[config.mk]
export PLATFORM = asap7
export DESIGN_NAME = operand_fetch
export DESIGN_NICKNAME = d
export VERILOG_FILES = /design/src/rtl/datapath_pkg.sv /design/src/rtl/regfile8x16.sv /design/src/rtl/operand_fetch.sv
export SDC_FILE = /design/constraint.sdc
export NUM_CORES = 1
export LEC_CHECK = 0
export ABC_AREA = 0
export BUFFER_PORTS_ARGS = -buffer_cell BUFx3_ASAP7_75t_R
export CAP_MARGIN = 20
export CORE_MARGIN = 2.5
export CORE_UTILIZATION = 32
export CORNER = BC
export CTS_CLUSTER_DIAMETER = 8
export CTS_CLUSTER_SIZE = 10
export DETAILED_ROUTE_END_ITERATION = 7
export GPL_TIMING_DRIVEN = 0
export PLACE_DENSITY = 0.51
export SYNTH_ARGS = -nofsm -noshare
export SYNTH_HDL_FRONTEND = slang
export SYNTH_SLANG_ARGS = --single-unit
[constraint.sdc]
# times in ps, capacitances in fF
create_clock -name clk -period 150 [get_ports clk]
set_clock_uncertainty 20 [all_clocks]
set_input_delay 15 -clock clk [delete_from_list [all_inputs] [get_ports clk]]
set_output_delay 15 -clock clk [all_outputs]
set_load 1 [all_outputs]
[src/rtl/datapath_pkg.sv]
// datapath_pkg: shared widths and shift-op encodings for the operand datapath
package datapath_pkg;
    localparam int DATA_W    = 16;
    localparam int NREGS     = 8;
    localparam int REG_IDX_W = 3;

    localparam logic [1:0] SH_NONE = 2'b00;
    localparam logic [1:0] SH_LSL  = 2'b01;
    localparam logic [1:0] SH_LSR  = 2'b10;
    localparam logic [1:0] SH_ASR  = 2'b11;
endpackage

[src/rtl/regfile8x16.sv]
// regfile8x16: 8 x 16 register file, one sync write port, one combinational read port
module regfile8x16
    import datapath_pkg::*;
(
    input  logic                 clk,
    input  logic                 reset_n,
    input  logic                 write,
    input  logic [REG_IDX_W-1:0] writenum,
    input  logic [DATA_W-1:0]    data_in,
    input  logic [REG_IDX_W-1:0] readnum,
    output logic [DATA_W-1:0]    rdata
);
    logic [DATA_W-1:0] regs_q [NREGS];
    logic [DATA_W-1:0] regs_d [NREGS];

    // write decoder: only the addressed register takes data_in
    always_comb begin
        for (int i = 0; i < NREGS; i++)
            regs_d[i] = (write && writenum == REG_IDX_W'(i)) ? data_in : regs_q[i];
    end

    // storage with asynchronous clear
    always_ff @(posedge clk or negedge reset_n) begin
        if (!reset_n)
            regs_q <= '{default: '0};
        else
            regs_q <= regs_d;
    end

    // no write bypass: a same-cycle write becomes readable after the edge
    assign rdata = regs_q[readnum];
endmodule

[src/rtl/operand_fetch.sv]
// operand_fetch: register file, A/B operand latches, B shifter and ALU input muxes
module operand_fetch
    import datapath_pkg::*;
(
    input  logic                 clk,
    input  logic                 reset_n,
    input  logic                 write,
    input  logic [REG_IDX_W-1:0] writenum,
    input  logic [DATA_W-1:0]    data_in,
    input  logic [REG_IDX_W-1:0] readnum,
    input  logic                 loada,
    input  logic                 loadb,
    input  logic [1:0]           shift,
    input  logic                 asel,
    input  logic                 bsel,
    input  logic [DATA_W-1:0]    sximm5,
    output logic [DATA_W-1:0]    Ain,
    output logic [DATA_W-1:0]    Bin
);
    logic [DATA_W-1:0] rdata;
    logic [DATA_W-1:0] a_q, a_d, b_q, b_d, sh;

    regfile8x16 u_rf (
        .clk      (clk),
        .reset_n  (reset_n),
        .write    (write),
        .writenum (writenum),
        .data_in  (data_in),
        .readnum  (readnum),
        .rdata    (rdata)
    );

    // A/B latches capture the pre-write read data, otherwise hold
    always_comb begin
        a_d = loada ? rdata : a_q;
        b_d = loadb ? rdata : b_q;
    end

    // operand latch state with asynchronous clear
    always_ff @(posedge clk or negedge reset_n) begin
        if (!reset_n) begin
            a_q <= '0;
            b_q <= '0;
        end else begin
            a_q <= a_d;
            b_q <= b_d;
        end
    end

    // B-path shifter; shifted-out bits are dropped
    always_comb begin
        sh = (shift == SH_LSL) ? {b_q[DATA_W-2:0], 1'b0} :
             (shift == SH_LSR) ? {1'b0, b_q[DATA_W-1:1]} :
             (shift == SH_ASR) ? {b_q[DATA_W-1], b_q[DATA_W-1:1]} :
                                 b_q;
    end

    assign Ain = asel ? '0 : a_q;
    assign Bin = bsel ? sximm5 : sh;
endmodule
[asap7_excerpts/config.mk]
# From asap7/config.mk (excerpt)
# The design's config.mk overrides what is set with ?=.
export DONT_USE_CELLS          = *x1p*_ASAP7* *xp*_ASAP7*
export DONT_USE_CELLS          += SDF* ICG*
export IO_PLACER_H             ?= M4
export IO_PLACER_V             ?= M5
export PLACE_DENSITY ?= 0.60
export MIN_ROUTING_LAYER       ?= M2
export MIN_CLK_ROUTING_LAYER   ?= M4
export MAX_ROUTING_LAYER       ?= M7
[asap7_excerpts/tech.lef]
# From asap7/lef/asap7_tech_1x_201209.lef (excerpt)
LAYER M1
  TYPE ROUTING ;
  DIRECTION VERTICAL ;
  PITCH 0.036 ;
  WIDTH 0.018 ;
END M1
LAYER M2
  TYPE ROUTING ;
  DIRECTION HORIZONTAL ;
  WIDTH 0.018 ;
  PITCH 0.045 0.036 ;
END M2
LAYER M3
  TYPE ROUTING ;
  DIRECTION VERTICAL ;
  PITCH 0.036 ;
  WIDTH 0.018 ;
END M3
LAYER M4
  TYPE ROUTING ;
  DIRECTION HORIZONTAL ;
  PITCH 0.048 ;
  WIDTH 0.024 ;
END M4
LAYER M5
  TYPE ROUTING ;
  DIRECTION VERTICAL ;
  PITCH 0.048 ;
  WIDTH 0.024 ;
END M5
LAYER M6
  TYPE ROUTING ;
  DIRECTION HORIZONTAL ;
  PITCH 0.064 ;
  WIDTH 0.032 ;
END M6
LAYER M7
  TYPE ROUTING ;
  DIRECTION VERTICAL ;
  PITCH 0.064 ;
  WIDTH 0.032 ;
  TYPE ROUTING ;
  DIRECTION VERTICAL ;
END M7
# From asap7/lef/asap7sc7p5t_28_R_1x_220121a.lef (excerpt)
SITE asap7sc7p5t
  CLASS CORE ;
  SIZE 0.054 BY 0.270 ;
END asap7sc7p5t
[asap7_excerpts/setRC.tcl]
# From asap7/setRC.tcl (excerpt)
# Resistance in kohm and capacitance in fF, per um of wire. Final timing uses extracted values instead.
set_layer_rc -layer M2 -resistance 4.62311E-02 -capacitance 1.84542E-01
set_layer_rc -layer M3 -resistance 3.63251E-02 -capacitance 1.53955E-01
set_layer_rc -layer M4 -resistance 2.03083E-02 -capacitance 1.89434E-01
set_layer_rc -layer M5 -resistance 1.93005E-02 -capacitance 1.71593E-01
set_layer_rc -layer M6 -resistance 1.18619E-02 -capacitance 1.76146E-01
set_layer_rc -layer M7 -resistance 1.25311E-02 -capacitance 1.47030E-01
set_wire_rc -signal -resistance 3.23151E-02 -capacitance 1.73323E-01
set_wire_rc -clock -resistance 5.13971E-02 -capacitance 1.44549E-01
[asap7_excerpts/cells.lib]
/* An excerpt, not the whole library; the values are those that the flow read. It holds, for a
   selection of cell families, the type with the most total area after synthesis (run 1). Some cells
   of the worst setup path after synthesis (run 1) are included. Delay tables are given for some
   arcs of that path. Where several tables fit an arc's edges, the slowest sets its delay; tables
   that set no delay on this path are left out. All files have the units and conditions of the
   first. Everything else is left out. */
/* asap7/lib/NLDM/asap7sc7p5t_AO_RVT_FF_nldm_211120.lib.gz */
library (asap7sc7p5t_AO_RVT_FF_nldm_211120) {
  delay_model : table_lookup;
  capacitive_load_unit (1,ff);
  leakage_power_unit : "1pW";
  time_unit : "1ps";
  voltage_unit : "1V";
  input_threshold_pct_fall : 50;
  input_threshold_pct_rise : 50;
  nom_temperature : 0;
  nom_voltage : 0.77;
  output_threshold_pct_fall : 50;
  output_threshold_pct_rise : 50;
  slew_lower_threshold_pct_fall : 10;
  slew_lower_threshold_pct_rise : 10;
  slew_upper_threshold_pct_fall : 90;
  slew_upper_threshold_pct_rise : 90;
  operating_conditions (PVT_0P77V_0C) {
    process : 1;
    temperature : 0;
    voltage : 0.77;
  }
  cell (AO21x1_ASAP7_75t_R) {
    area : 0.08748;
    leakage_power () {
      value : 82.0151;
    }
    pin (Y) {
      direction : output;
      function : "(A1 * A2) + (B)";
    }
    pin (A1) {
      direction : input;
      capacitance : 0.620008;
    }
    pin (A2) {
      direction : input;
      capacitance : 0.634173;
    }
    pin (B) {
      direction : input;
      capacitance : 0.634463;
    }
  }
}
/* asap7/lib/NLDM/asap7sc7p5t_INVBUF_RVT_FF_nldm_220122.lib.gz */
library (asap7sc7p5t_INVBUF_RVT_FF_nldm_211120) {
  lu_table_template (delay_template_7x7_x1) {
    variable_1 : input_net_transition;
    variable_2 : total_output_net_capacitance;
  }
  cell (BUFx3_ASAP7_75t_R) {
    area : 0.08748;
    pin (Y) {
      direction : output;
      function : "A";
      timing () {
        related_pin : "A";
        timing_sense : positive_unate;
        timing_type : combinational;
        cell_rise (delay_template_7x7_x1) {
          index_1 ("5, 10, 20, 40, 80, 160, 320");
          index_2 ("1.44, 2.88, 5.76, 11.52, 23.04, 46.08, 92.16");
          values ( \
            "11.5991, 13.2707, 16.1685, 21.4832, 31.7658, 52.1587, 92.8633", \
            "13.1278, 14.7776, 17.6644, 22.9715, 33.2555, 53.6453, 94.3518", \
            "15.8255, 17.495, 20.3944, 25.6585, 35.9459, 56.3511, 97.0527", \
            "19.397, 21.1285, 24.0605, 29.4169, 39.6587, 60.0748, 100.767", \
            "24.01, 25.8579, 28.8689, 34.2457, 44.549, 64.9698, 105.804", \
            "29.7434, 31.8028, 35.0564, 40.4207, 50.6544, 71.1613, 111.883", \
            "36.184, 38.5544, 42.1955, 48.0169, 58.3653, 78.6883, 119.356" \
          );
        }
      }
    }
    pin (A) {
      direction : input;
      capacitance : 0.693513;
    }
  }
  cell (INVx3_ASAP7_75t_R) {
    area : 0.0729;
    pin (Y) {
      direction : output;
      function : "!A";
      timing () {
        related_pin : "A";
        timing_sense : negative_unate;
        timing_type : combinational;
        cell_fall (delay_template_7x7_x1) {
          index_1 ("5, 10, 20, 40, 80, 160, 320");
          index_2 ("1.44, 2.88, 5.76, 11.52, 23.04, 46.08, 92.16");
          values ( \
            "3.94595, 5.15738, 7.41293, 11.901, 20.8236, 38.685, 74.3975", \
            "4.88319, 6.47355, 8.99894, 13.435, 22.4194, 40.3153, 75.9561", \
            "6.05869, 8.23703, 11.5694, 16.7122, 25.6521, 43.4184, 79.0566", \
            "7.5174, 10.3766, 14.8628, 21.7159, 32.1808, 49.7489, 85.6011", \
            "9.16174, 12.9761, 18.9832, 28.1473, 41.9186, 62.8259, 98.5197", \
            "10.7417, 15.8353, 23.78, 36.1412, 54.7289, 82.2742, 124.39", \
            "11.5176, 18.3699, 29.0326, 45.4385, 70.5542, 107.662, 162.674" \
          );
        }
      }
    }
    pin (A) {
      direction : input;
      capacitance : 1.95945;
    }
  }
}
/* asap7/lib/NLDM/asap7sc7p5t_OA_RVT_FF_nldm_211120.lib.gz */
library (asap7sc7p5t_OA_RVT_FF_nldm_211120) {
  lu_table_template (delay_template_7x7_x1) {
    variable_1 : input_net_transition;
    variable_2 : total_output_net_capacitance;
  }
  cell (OA211x2_ASAP7_75t_R) {
    area : 0.11664;
    pin (Y) {
      direction : output;
      function : "(A1 * B * C) + (A2 * B * C)";
      timing () {
        related_pin : "C";
        timing_sense : positive_unate;
        timing_type : combinational;
        when : "(A1 * A2 * B)";
        cell_fall (delay_template_7x7_x1) {
          index_1 ("5, 10, 20, 40, 80, 160, 320");
          index_2 ("1.44, 2.88, 5.76, 11.52, 23.04, 46.08, 92.16");
          values ( \
            "27.1437, 30.0481, 34.6625, 42.3958, 56.3538, 83.3534, 137.074", \
            "28.6706, 31.5883, 36.2155, 43.9349, 57.895, 84.929, 138.605", \
            "31.9513, 34.8739, 39.486, 47.2416, 61.2327, 88.2592, 141.959", \
            "39.046, 41.9706, 46.5695, 54.2892, 68.2576, 95.2904, 148.977", \
            "51.105, 54.2167, 59.0118, 66.8086, 80.8461, 107.709, 161.442", \
            "68.6112, 72.0345, 77.2663, 85.5249, 99.8177, 126.838, 180.398", \
            "94.7547, 98.6063, 104.514, 113.382, 128.08, 155.176, 208.584" \
          );
        }
      }
    }
    pin (A1) {
      direction : input;
      capacitance : 0.541166;
    }
    pin (A2) {
      direction : input;
      capacitance : 0.570419;
    }
    pin (B) {
      direction : input;
      capacitance : 0.437017;
    }
    pin (C) {
      direction : input;
      capacitance : 0.447261;
    }
  }
  cell (OA21x2_ASAP7_75t_R) {
    area : 0.10206;
    leakage_power () {
      value : 118.393;
    }
    pin (Y) {
      direction : output;
      function : "(A1 * B) + (A2 * B)";
    }
    pin (A1) {
      direction : input;
      capacitance : 0.618357;
    }
    pin (A2) {
      direction : input;
      capacitance : 0.64849;
    }
    pin (B) {
      direction : input;
      capacitance : 0.636321;
    }
  }
}
/* asap7/lib/NLDM/asap7sc7p5t_SIMPLE_RVT_FF_nldm_211120.lib.gz */
library (asap7sc7p5t_SIMPLE_RVT_FF_nldm_250407) {
  cell (NAND2x1_ASAP7_75t_R) {
    area : 0.08748;
    cell_leakage_power : 73.0228;
    leakage_power () {
      value : 73.0228;
    }
    pin (Y) {
      direction : output;
      function : "(!A) + (!B)";
    }
    pin (A) {
      direction : input;
      capacitance : 1.07898;
    }
    pin (B) {
      direction : input;
      capacitance : 1.08055;
    }
  }
  cell (NOR2x1_ASAP7_75t_R) {
    area : 0.08748;
    cell_leakage_power : 45.8729;
    leakage_power () {
      value : 45.8729;
    }
    pin (Y) {
      direction : output;
      function : "(!A * !B)";
    }
    pin (A) {
      direction : input;
      capacitance : 1.08944;
    }
    pin (B) {
      direction : input;
      capacitance : 1.10419;
    }
  }
}
/* asap7/lib/NLDM/asap7sc7p5t_SEQ_RVT_FF_nldm_220123.lib */
library (asap7sc7p5t_SEQ_RVT_FF_nldm_220123) {
  cell (DFFASRHQNx1_ASAP7_75t_R) {
    area : 0.37908;
    leakage_power () {
      value : 190.671;
    }
    pin (QN) {
      direction : output;
      function : "IQN";
    }
    pin (CLK) {
      direction : input;
      capacitance : 0.503152;
    }
    pin (D) {
      direction : input;
      capacitance : 0.623429;
    }
    pin (RESETN) {
      direction : input;
      capacitance : 0.802909;
    }
    pin (SETN) {
      direction : input;
      capacitance : 1.16446;
    }
    ff (IQN,IQNN) {
      clear : "!SETN";
      clocked_on : "CLK";
      next_state : "!D";
      preset : "!RESETN";
    }
  }
}
### Yosys cells after proc, flatten, opt, wreduce, memory -nomap -nowiden

Index checks and enable logic that the tools add are counted.

* register bits: 160
* input port bits: 47
* output and inout bits: 32
* word-level logic and storage cells: 39

* magnitude comparators: 1
* eq/ne operators: 10
* muxes and demuxes: 8
* bitwise logic cells: 1
* reduce and logical (&&, ||, !) cells: 9

Operators with widths (count)
* two-way mux 16 bit: 6
* binary-select mux 16 bit (select 3 bit): 1
* two-way mux 15 bit: 1
* equality test 3 bit, second input constant: 4
* logical AND 1 bit: 8
* equality test 3 x 2 -> 1 bit, second input constant: 2
* equality test 2 bit, second input constant: 2
* greater-or-equal comparator 4 bit, second input constant: 1
* NOT 3 -> 4 bit: 1
* equality test 3 x 1 -> 1 bit, second input constant: 1
* zero test 3 bit: 1
* equality test 2 x 1 -> 1 bit, second input constant: 1

### Longest topological paths before layout

Gate-level depths: netlist (run 1).

* depth in word-level cells: 5
* depth in mapped cells: 6
* depth with buffers taken out: 4

### Modules after synthesis

Synthesis (run 1) repeated with hierarchy kept, for this count alone.

* cell total of the unflattened synthesis: 865
* area total of the unflattened synthesis: 123.886 µm²

By module, submodules not included
* regfile8x16: times used 1, cells an instance 653, area each 95.091 µm², sequential area each 48.522 µm²
* operand_fetch: times used 1, cells an instance 212, area each 28.796 µm², sequential area each 12.131 µm²

### Least setup slack after synthesis (run 1)

No wires, ideal clock.

* path kind: input port to output port
* start: input shift[1]
* end: output Bin[10]
* data arrival time: 112.9 ps
* required time: 115.0 ps
* path slack: 2.1 ps
* stages on the path: 6
* buffers on the path: 2
* path through: BUFx3 > INVx3 > BUFx6f > OA211x2 > OR3x1 > OA21x2

* cells in the longest elaborated chain, start to end: 5
* elaborated cells between the ends (all ways): 7
* classes of those cells: eq/ne (3); mux (4)

RTL lines
* start, declared: line operand_fetch.sv:13 `input logic [1:0] shift,`
* equality test 2 bit: line operand_fetch.sv:54 `(shift == SH_ASR) ? {b_q[DATA_W-1], b_q[DATA_W-1:1]} :`
* two-way mux 15 bit: line operand_fetch.sv:54
* two-way mux 16 bit: line operand_fetch.sv:53 `(shift == SH_LSR) ? {1'b0, b_q[DATA_W-1:1]} :`
* two-way mux 16 bit (*): line operand_fetch.sv:52 `sh = (shift == SH_LSL) ? {b_q[DATA_W-2:0], 1'b0} :`
* two-way mux 16 bit (*): line operand_fetch.sv:59 `assign Bin = bsel ? sximm5 : sh;`
* end, declared: line operand_fetch.sv:18 `output logic [DATA_W-1:0] Bin`

Every way passes the cells marked *; elsewhere a longest branch is shown, timed or not.

### Worst setup path after layout (run 1)

* start: register b_q[1]
* end: output Bin[2]

* cells in the longest elaborated chain, start to end: 2

RTL lines
* start, declared: line operand_fetch.sv:21 `logic [DATA_W-1:0] a_q, a_d, b_q, b_d, sh;`
* start signal, assigned: line operand_fetch.sv:43 `b_q <= '0;`
* start signal, assigned: line operand_fetch.sv:46 `b_q <= b_d;`
* two-way mux 16 bit: line operand_fetch.sv:52
* two-way mux 16 bit: line operand_fetch.sv:59

No other way between the ends.

### Use of the excerpt's cells after synthesis (run 1)

Cells by type
* DFFASRHQNx1: count 160, total area 60.653 µm²
* NAND2x1: count 238, total area 20.820 µm²
* OA21x2: count 79, total area 8.063 µm²
* NOR2x1: count 82, total area 7.173 µm²
* AO21x1: count 64, total area 5.599 µm²
* OA211x2: count 15, total area 1.750 µm²
* BUFx3: count 13, total area 1.137 µm²
* INVx3: count 2, total area 0.146 µm²
* types not in the excerpt (17): count 176, total area 21.957 µm²
* total: count 829, total area 127.298 µm²

### Worst setup path after synthesis (run 1), arc by arc

No wires, ideal clock.

* path kind: input port to output port
* input arrival: 15.0 ps

Arc by arc
* BUFx3: timing arc A -> Y, edges rise -> rise, slew at the input 0.0 ps, load capacitance 6.52 fF, arc delay 15.4 ps
* INVx3: timing arc A -> Y, edges rise -> fall, slew at the input 16.1 ps, load capacitance 3.96 fF, arc delay 8.7 ps
* BUFx6f: timing arc A -> Y, edges fall -> fall, slew at the input 10.5 ps, load capacitance 4.64 fF, arc delay 14.5 ps
* OA211x2: timing arc C -> Y, edges fall -> fall, slew at the input 7.4 ps, load capacitance 0.65 fF, arc delay 26.3 ps
* OR3x1: timing arc C -> Y, edges fall -> fall, slew at the input 9.2 ps, load capacitance 0.63 fF, arc delay 20.2 ps
* OA21x2: timing arc B -> Y, edges fall -> fall, slew at the input 8.2 ps, load capacitance 1.00 fF, arc delay 12.9 ps

* data arrival time: 112.9 ps
* required time: 115.0 ps
* path slack: 2.1 ps

==> run metrics, run 1 <==
die width=24.9 um; max-slew violations=0; worst r2r src=u_rf.regs_q[32]$_DFFE_PN0P_; CTS Buf Count=17; critical path type=reg -> out; area delta synth->final=30.7%; FP Rows=73; Final Hold Viols=0; xor/xnor share of the synthesized area=0.00126; root buffer cell=BUFx4; clock sinks=160; Post-Syn Area=127 um2; M3 wire length=1.68 mm; GP Congestion=0.549; antenna diode count=0; outcome=complete, but fails checks; antenna-violating nets left=0; WL/cell=2.40 um; placed cell area=146 um2; post-synth cell types=25; HPWL Detailed=2.43 mm; Slowest cell on crit path=DFFASRHQNx1; worst vdd ir=9.15 mV; fillers=2,056; clk slew on worst S/H paths=14 ps; Largest stage delay, worst path=52 ps; required time worst endpoint=115 ps; most common cell after layout, fill and taps aside=NAND2x1; WL M2=1.45 mm; WL M4=275 um; DRC=0; Tmin final=231 ps; most frequent cells in the layout=NAND2x1 (238), DFFASRHQNx1 (160), TIEHIx1 (160); vias post-DR=9,470; cell leakage power=0.0887 uW; first-pass GRT wire length=5.07 mm; Setup violations, final=34; relative slew slack=0.430; failing checks=setup timing; Ys Warns=1; Hold Startpoint=data_in[13]; GRT Residual Overflow=0; largest net degree at the start of global routing=70; fin area=166 um2; GRT Util Overall=0.0663; Worst Slack Setup Final=-80.9 ps; final non-filler cell total=1,437; Buffers on Ports=75; type of the worst min-delay path=in -> reg; Pre-Repair DR Iteration Count=4; Final #Nets=1,325; largest delay contributor family on the critical path=flip-flops; Adder-Cell Fraction of Synth Area=0; largest family of logic cells by synthesized area=simple AND/OR/NAND/NOR gates; Tightest Pin Transition=182 ps; # IOs=79; worst-path cell chain=NAND2x1, OA211x2, OR3x1, OA21x2, BUFx3; RSZ-0062 raised after global routing=yes; vias in the first global route=8,421; CP Launch Point=b_q[1]$_DFFE_PN0P_; H-tree depth=4; fmax=4.33 GHz; CTS tree=built; Worst setup EP type=primary output; Period Utilization, post-route=1.54; top cell type by total area after synthesis=DFFASRHQNx1; routed vias/inst=6.59; crit path launch type=register; post-CTS sizing=0; worst path bufs/invs=1; Initial Utilization=0.325; Post-Syn Instances=829; die height=24.9 um; sequential fraction of the synthesis area=0.476; DIE AREA=622 um2; post-synthesis compound-gate area fraction=0.215; final wirelength=3.46 mm; Yosys reg bits=160; post-synth top area share=0.476; fraction of layout cells with a size suffix above 1=0.426; post-synthesis simple-gate area fraction=0.249; Synth area leaders=DFFASRHQNx1 (48%), NAND2x1 (16%), OA21x2 (6.3%); initial drt markers=204; final setup TNS=-1493 ps; Critical Path AT=196 ps; Core Region=392 um2; Max Cap Viol=0; Critical Path Fanout Max=4; syn avg cell area=0.154 um2; Skew-Pair Late Insertion Delay=65 ps; Pwr Density=31,200 nW/um2; WHS=2.66 ps; dpl cells=1,211; Longest Clk Path Bufs=2
## final timing paths
path                       cells after the start  slack [ps]                      endpoint
max                                            5         -81                        Bin[2]
min                                            6           3   u_rf.regs_q[45]$_DFFE_PN0P_
max reg2reg                                    3         0.3            b_q[0]$_DFFE_PN0P_
min reg2reg                                    2          29  u_rf.regs_q[100]$_DFFE_PN0P_
max in group asynchronous                      8          10            b_q[6]$_DFFE_PN0P_
min in group asynchronous                      7           3   u_rf.regs_q[50]$_DFFE_PN0P_
## per-stage QoR
stage | setup WS, ps | total power, uW | util
2_1_floorplan | 2.10 | 3150 | -
3_3_place_gp | -39.1 | 3430 | 0.370
3_5_place_dp | -27.0 | 3430 | 0.372
4_1_cts | -84.8 | 5110 | 0.415
5_1_grt | -88.8 | 5360 | 0.425
6_report | -80.9 | 5190 | 0.425
## per-layer routing
layer | track usage | share of wire | up-vias
M1 | - | - | 3552
M2 | 0.159 | 0.42 | 5456
M3 | 0.133 | 0.49 | 423
M4 | 0.0172 | 0.080 | 39
M5 | 0.0125 | 0.017 | 0
M6 | 0 | 0 | 0
M7 | 0 | 0 | -
## report_power, final
part	internal [uW]	total, uW	switching (uW)
clock network	849	1520	667
logic	921	1560	637
registers	1850	2120	272
## logic make-up after synthesis
group	count (synthesis)
AOI/OAI and AO/OA	224
xor gates and xnor gates	1
buffers and inverters	83
DFF	160
other	1
and+or+nand+nor	360
## state kept, by name, summed over array words and instances (netlist names)
signal       flops
b_q             16
a_q             16
u_rf.regs_q    128
## cell type report
cell class | count | area (um2) | area share
repair buffers | 271 | 22.6 | 0.136
multi-input cells | 585 | 59.2 | 0.356
well taps | 146 | 4.26 | 0.0256
inverters | 25 | 1.21 | 0.00727
plain buffers | 58 | 6.18 | 0.0372
tie cells | 160 | 7.00 | 0.0421
clock inverters | 10 | 0.889 | 0.00535
clock buffers | 22 | 4.36 | 0.0262
flip-flops and latches | 160 | 60.7 | 0.365
## synthesized netlist by cell type (all sizes together)
cell	instances
TIEHI	1
DFFASRHQN	160
NAND2	238
BUF	58
AO221	1
NOR2	82
XNOR2	1
AO33	32
OA211	15
AND4	4
OA21	79
INV	25
OA31	32
AOI21	1
OR4	4
AND2	17
OR3	15
AO21	64
## worst min-delay path, stage by stage
cell and delay, ps:
BUFx2 10, BUFx2 12, BUFx2 12, BUFx3 11
BUFx2 19, AO21x1 18
## what timing repair did
| item | 4_1_cts | 5_1_grt |
|---|---|---|
| setup endpoints to repair | 32 | 75 |
| hold buffers | 119 | 5 |
| gates cloned | 0 | 0 |
| setup buffers | 31 | 42 |
| pin swaps | 22 | 22 |
| endpoints found under the hold margin | 251 | 16 |
Note: power is estimated with default switching activity, not from simulation.
==> run 2: changes to the inputs <==
--- a/config.mk
+++ b/config.mk
@@ -15,6 +15,7 @@
 export CTS_CLUSTER_SIZE = 10
 export DETAILED_ROUTE_END_ITERATION = 7
 export GPL_TIMING_DRIVEN = 0
+export MAX_ROUTING_LAYER = M5
 export PLACE_DENSITY = 0.51
 export SYNTH_ARGS = -nofsm -noshare
 export SYNTH_HDL_FRONTEND = slang
==> run 2 against run 1 <==
The run ends with hold timing, setup timing unresolved. Via count fell by 1.2%. Critical path depth did not move. Global-route usage rose by 2.0 points. Highest routed layer unchanged.
==> run metrics, run 2 (synthesis results as in run 1) <==
Largest stage delay, worst path=52 ps (about the same); crit path launch type=register; Tightest Pin Transition=185 ps (+2.17 ps); Longest Clk Path Bufs=2 (unchanged); RSZ-0062 raised after global routing=yes; FP Rows=73 (unchanged); final setup TNS=-1505 ps (-11.7 ps); Max Cap Viol=0 (unchanged); post-CTS sizing=0 (unchanged); Worst setup EP type=primary output; Tmin final=231 ps (-0.363 ps); Final #Nets=1,320 (-0.38%); die height=24.9 um (unchanged); clk slew on worst S/H paths=13 ps (about the same); Top reg by flops=u_rf.regs_q; DRC=0 (unchanged); Largest regs=u_rf.regs_q (128), a_q (16), b_q (16); die width=24.9 um (unchanged); Skew-Pair Late Insertion Delay=65 ps (about the same); critical path type=reg -> out; clock sinks=160 (unchanged); initial drt markers=187 (-8.3%); antenna-violating nets left=0 (unchanged); Core Region=392 um2 (unchanged); fmax=4.34 GHz (+0.16%); Critical Path Fanout Max=4 (unchanged); antenna diode count=0 (unchanged); worst vdd ir=9.15 mV (about the same); Critical Path AT=196 ps (about the same); cell leakage power=0.0883 uW (-0.47%); Pwr Density=31,300 nW/um2 (about the same); WL M4=252 um (-8.4%); WL/cell=2.40 um (-0.29%); CTS tree=built; outcome=complete, but fails checks; WHS=-0.680 ps (-3.33 ps); max-slew violations=0 (unchanged); relative slew slack=0.423 (-0.00678); Setup violations, final=42 (+24%); Final Hold Viols=1 (+1); worst-path cell chain=NAND2x1, OA211x2, OR3x1, OA21x2, BUFx3; WL M2=1.45 mm (+0.48%); routed vias/inst=6.53 (-0.90%); type of the worst min-delay path=in -> reg; Buffers on Ports=75 (unchanged); GP Congestion=0.589 (+7.3%); Largest register FFs=128 (unchanged); GRT Residual Overflow=0 (unchanged); highest metal used=M5; M3 wire length=1.66 mm (-0.84%); fraction of layout cells with a size suffix above 1=0.424 (-0.00223); fillers=2,066 (+0.49%); first-pass GRT wire length=5.06 mm (-0.18%); Period Utilization, post-route=1.54 (-0.00242); most frequent cells in the layout=NAND2x1 (238), DFFASRHQNx1 (160), TIEHIx1 (160); vias in the first global route=8,396 (-0.30%); Worst Slack Setup Final=-80.6 ps (+0.363 ps); CTS Buf Count=17 (unchanged); vias post-DR=9,352 (-1.2%); area delta synth->final=30.4%; Slowest cell on crit path=DFFASRHQNx1; GRT Util Overall=0.0861 (+0.0199); DIE AREA=622 um2 (unchanged); failing checks=hold timing, setup timing; final wirelength=3.43 mm (-0.64%); # IOs=79 (unchanged); Initial Utilization=0.325 (unchanged); H-tree depth=4 (unchanged); Pre-Repair DR Iteration Count=4 (unchanged); HPWL Detailed=2.43 mm (unchanged); largest net degree at the start of global routing=70 (unchanged); most common cell after layout, fill and taps aside=NAND2x1; required time worst endpoint=115 ps (about the same); root buffer cell=BUFx4
run 2: report_power, final:
group	switching, uW	leakage [uW]	total, uW	internal (uW)
Sequential	273	0.0193	2120	1850
Clock	668	0.00479	1520	849
Combinational	633	0.0642	1550	915
Total	1570	0.0883	5190	3610
run 2: routing by layer:
layer | vias up | global-route usage
M1 | 3542 | -
M2 | 5401 | 0.158
M3 | 367 | 0.132
M4 | 42 | 0.0176
M5 | 0 | 0.0132
M6 | 0 | -
M7 | - | -
run 2: worst paths after layout:
kind / start / slack [ps] / end / cells after the start
min in group asynchronous: reset_n / 2 / u_rf.regs_q[50]$_DFFE_PN0P_ / 7
max in group asynchronous: reset_n / 25 / b_q[6]$_DFFE_PN0P_ / 8
hold reg to reg: u_rf.regs_q[100]$_DFFE_PN0P_ / 29 / u_rf.regs_q[100]$_DFFE_PN0P_ / 2
setup reg to reg: u_rf.regs_q[32]$_DFFE_PN0P_ / -0.4 / a_q[0]$_DFFE_PN0P_ / 3
setup / recovery: b_q[1]$_DFFE_PN0P_ / -81 / Bin[2] / 5
hold / removal: writenum[2] / -0.7 / u_rf.regs_q[64]$_DFFE_PN0P_ / 6
run 2: final cells by class:
type / count / area (um2) / share of cell area
repair buffers: 266 / 22.2 / 0.134
clock inverters: 10 / 0.889 / 0.00536
multi-input cells: 585 / 59.2 / 0.357
clock buffers: 22 / 4.36 / 0.0263
tie cells: 160 / 7.00 / 0.0422
flip-flops and latches: 160 / 60.7 / 0.365
well taps: 146 / 4.26 / 0.0257
inverters: 25 / 1.21 / 0.00729
plain buffers: 58 / 6.18 / 0.0373
run 2: timing repair:
item,in CTS,in global routing
endpoints found under the setup margin,32,74
setup buffers,31,39
pin swaps,24,25
hold buffers,119,3
endpoints found under the hold margin,251,19
run 2: through the flow:
stage	power, uW	setup slack [ps]	util	instances	area [um2]
6_report	5190	-80.6	0.424	1432	166
5_1_grt	5350	-88.8	0.424	1432	166
4_1_cts	5110	-84.9	0.415	1393	162
3_5_place_dp	3430	-27.1	0.372	1211	146
3_3_place_gp	3430	-39.2	0.370	1209	145
2_1_floorplan	3150	2.10	-	988	134
run 2: worst max-delay path, delay by kind of cell (launching register included):
kind | cells | cell delay (ps)
AOI/OAI and AO/OA | 2 | 38
buffers and inverters | 1 | 13
DFF | 1 | 52
and+or+nand+nor | 2 | 29
==> run 3: changes to the inputs <==
--- a/config.mk
+++ b/config.mk
@@ -6,7 +6,6 @@
 export NUM_CORES = 1
 export LEC_CHECK = 0
 export ABC_AREA = 0
-export BUFFER_PORTS_ARGS = -buffer_cell BUFx3_ASAP7_75t_R
 export CAP_MARGIN = 20
 export CORE_MARGIN = 2.5
 export CORE_UTILIZATION = 32
@@ -14,9 +13,10 @@
 export CTS_CLUSTER_DIAMETER = 8
 export CTS_CLUSTER_SIZE = 10
 export DETAILED_ROUTE_END_ITERATION = 7
+export DONT_BUFFER_PORTS = 1
 export GPL_TIMING_DRIVEN = 0
 export MAX_ROUTING_LAYER = M5
-export PLACE_DENSITY = 0.51
+export PLACE_DENSITY = 0.49
 export SYNTH_ARGS = -nofsm -noshare
 export SYNTH_HDL_FRONTEND = slang
 export SYNTH_SLANG_ARGS = --single-unit
==> run 3 against run 2 <==
The flow finishes with violations (setup timing). Critical path depth down 1. Register-to-register slack about the same. Global-route usage about the same. Clock power about the same. Cell area down 3.0%.
==> run metrics, run 3 (synthesis results as in run 1) <==
busiest grt layer=M2; Pre-Repair DR Iteration Count=3 (-1); crit path launch type=register; fraction of layout cells with a size suffix above 1=0.403 (-0.0204); clk slew on worst S/H paths=13 ps (about the same); Pwr Density=31,800 nW/um2 (+1.6%); final setup TNS=-1137 ps (+368 ps); worst-path cell chain=NAND2x1, OA211x2, OR3x1, OA21x2; M4 GRT Util=0.0210 (+0.00342); Tightest Pin Transition=206 ps (+21.6 ps); relative slew slack=0.356 (-0.0676); worst vdd ir=9.79 mV (+7.1%); vias post-DR=9,290 (-0.66%); Critical Path Fanout Max=3 (-1); FP Rows=73 (unchanged); antenna diode count=0 (unchanged); Sw Ratio=0.300 (-0.00315); GRT Residual Overflow=0 (unchanged); outcome=complete, but fails checks; M3 wire length=1.69 mm (+1.4%); Final Hold Viols=0 (-1); Buffers on Ports=0 (-100%); type of the worst min-delay path=in -> reg; max-slew violations=0 (unchanged); CTS tree=built; Critical Path AT=183 ps (-12 ps); fmax=4.58 GHz (+5.7%); combinational power share=0.290 (-0.008); vias in the first global route=8,279 (-1.4%); antenna-violating nets left=0 (unchanged); most common cell after layout, fill and taps aside=NAND2x1; pre-CTS setup slack=-10.2 ps (+16.9 ps); Worst Slack Setup Final=-68.1 ps (+12.4 ps); routed vias/inst=6.69 (+2.5%); critical path type=reg -> out; worst path bufs/invs=0 (-1); clock sinks=160 (unchanged); WL M4=293 um (+16%); clock power share=0.294 (about the same); RSZ-0062 raised after global routing=yes; Final #Nets=1,277 (-3.3%); Top reg by flops=u_rf.regs_q; fillers=2,052 (-0.68%); first-pass GRT wire length=5.04 mm (-0.26%); Longest Clk Path Bufs=2 (unchanged); Int Pwr=3580 uW (-0.99%); Setup violations, final=32 (-24%); # IOs=79 (unchanged); Core Region=392 um2 (unchanged); CTS Buf Count=17 (unchanged); DRC=0 (unchanged); HPWL Detailed=2.37 mm (-2.5%); largest delay contributor family on the critical path=flip-flops; M3 usage=0.133 (+0.000711); die width=24.9 um (unchanged); Largest register FFs=128 (unchanged); GRT Util Overall=0.0862 (about the same); die height=24.9 um (unchanged); sequential fraction of design power=0.416 (+0.007); Largest regs=u_rf.regs_q (128), a_q (16), b_q (16); area delta synth->final=26.5%; most frequent cells in the layout=NAND2x1 (238), BUFx2 (194), DFFASRHQNx1 (160), TIEHIx1 (160), NOR2x1 (82); Tmin final=218 ps (-12.4 ps); largest net degree at the start of global routing=161 (+130%); Worst setup EP type=primary output; R2R cell count=3 (unchanged); DIE AREA=622 um2 (unchanged); final wirelength=3.47 mm (+1.0%); required time worst endpoint=115 ps (about the same); Initial Utilization=0.325 (unchanged); switching pwr=1540 uW (-2.5%); WL M2=1.42 mm (-2.0%); WL/cell=2.50 um (+4.3%); M2 usage=0.154 (-0.00420); GP Congestion=0.596 (+1.2%); failing checks=setup timing; Period Utilization, post-route=1.45 (-0.0827); Skew-Pair Late Insertion Delay=65 ps (about the same); cell leakage power=0.0831 uW (-5.9%); worst hold path depth=6 (unchanged); H-tree depth=4 (unchanged); Max Cap Viol=0 (unchanged); Crit. path cell count=4 (-1); Largest stage delay, worst path=49 ps (-3 ps); Slowest cell on crit path=DFFASRHQNx1; root buffer cell=BUFx4; post-CTS sizing=0 (unchanged); initial drt markers=179 (-4.3%)
-- run 3: cell types whose count changed in the layout (fill, tap and decap cells not counted) --
cell / change
BUFx6f: -3
INVx5: -4
BUFx12: +1
INVx3: -1
BUFx4: -1
BUFx16f: -2
BUFx24: +1
INVx4: +2
BUFx8: -1
BUFx2: +55
BUFx3: -91
-- run 3: repair_timing --
item / in CTS / in global routing
hold endpoints to repair: 320 / 160
gates cloned: 0 / 0
setup buffers: 31 / 19
hold buffers: 165 / 8
endpoints found under the setup margin: 33 / 59
pin swaps: 14 / 18
-- run 3: final timing paths --
kind	startpoint	endpoint	slack (ps)
min in group asynchronous	reset_n	u_rf.regs_q[84]$_DFFE_PN0P_	6
hold reg to reg	u_rf.regs_q[92]$_DFFE_PN0P_	u_rf.regs_q[92]$_DFFE_PN0P_	30
hold / removal	data_in[12]	u_rf.regs_q[44]$_DFFE_PN0P_	3
setup reg to reg	u_rf.regs_q[31]$_DFFE_PN0P_	a_q[15]$_DFFE_PN0P_	0.08
setup / recovery	b_q[9]$_DFFE_PN0P_	Bin[10]	-68
max in group asynchronous	reset_n	u_rf.regs_q[42]$_DFFE_PN0P_	34
-- run 3: power by group through the flow --
stage	logic (uW)	registers, uW	clock network, uW
2_1_floorplan	1010	2140	0
3_3_place_gp	1100	2170	0
5_1_grt	1550	2140	1580
4_1_cts	1380	2130	1530
3_5_place_dp	1110	2170	0
6_report	1480	2130	1500
-- run 3: area by class of cell --
type / instances / area [um2] / area share
Inverter: 25 / 1.21 / 0.00752
Clock buffer: 24 / 4.56 / 0.0283
Tie cell: 160 / 7.00 / 0.0435
Multi-Input combinational cell: 585 / 59.2 / 0.368
Tap cell: 146 / 4.26 / 0.0264
Buffer: 58 / 6.18 / 0.0384
Clock inverter: 7 / 0.583 / 0.00362
Timing Repair Buffer: 223 / 17.4 / 0.108
Sequential cell: 160 / 60.7 / 0.377
-- run 3: metrics by stage --
stage	std cells	util	hold WS, ps	area, um2	power, uW
global route	1388	0.411	1.86	161	5270
finish	1388	0.411	2.83	161	5110
floorplan	988	-	-21.9	134	3150
global placement	1134	0.354	-13.5	139	3280
detailed placement	1134	0.354	-13.7	139	3280
CTS	1361	0.404	-81.6	158	5040
-- run 3: worst min-delay path: cells and delay by family --
| kind | cells | cell delay, ps |
|---|---|---|
| AO/OA/AOI/OAI | 1 | 18 |
| buffers and inverters | 5 | 65 |
-- run 3: metal layers --
metal,share of wire,vias up
M7,0,-
M2,0.41,5356
M6,0,0
M5,0.019,0
M3,0.49,429
M4,0.084,50
M1,-,3455
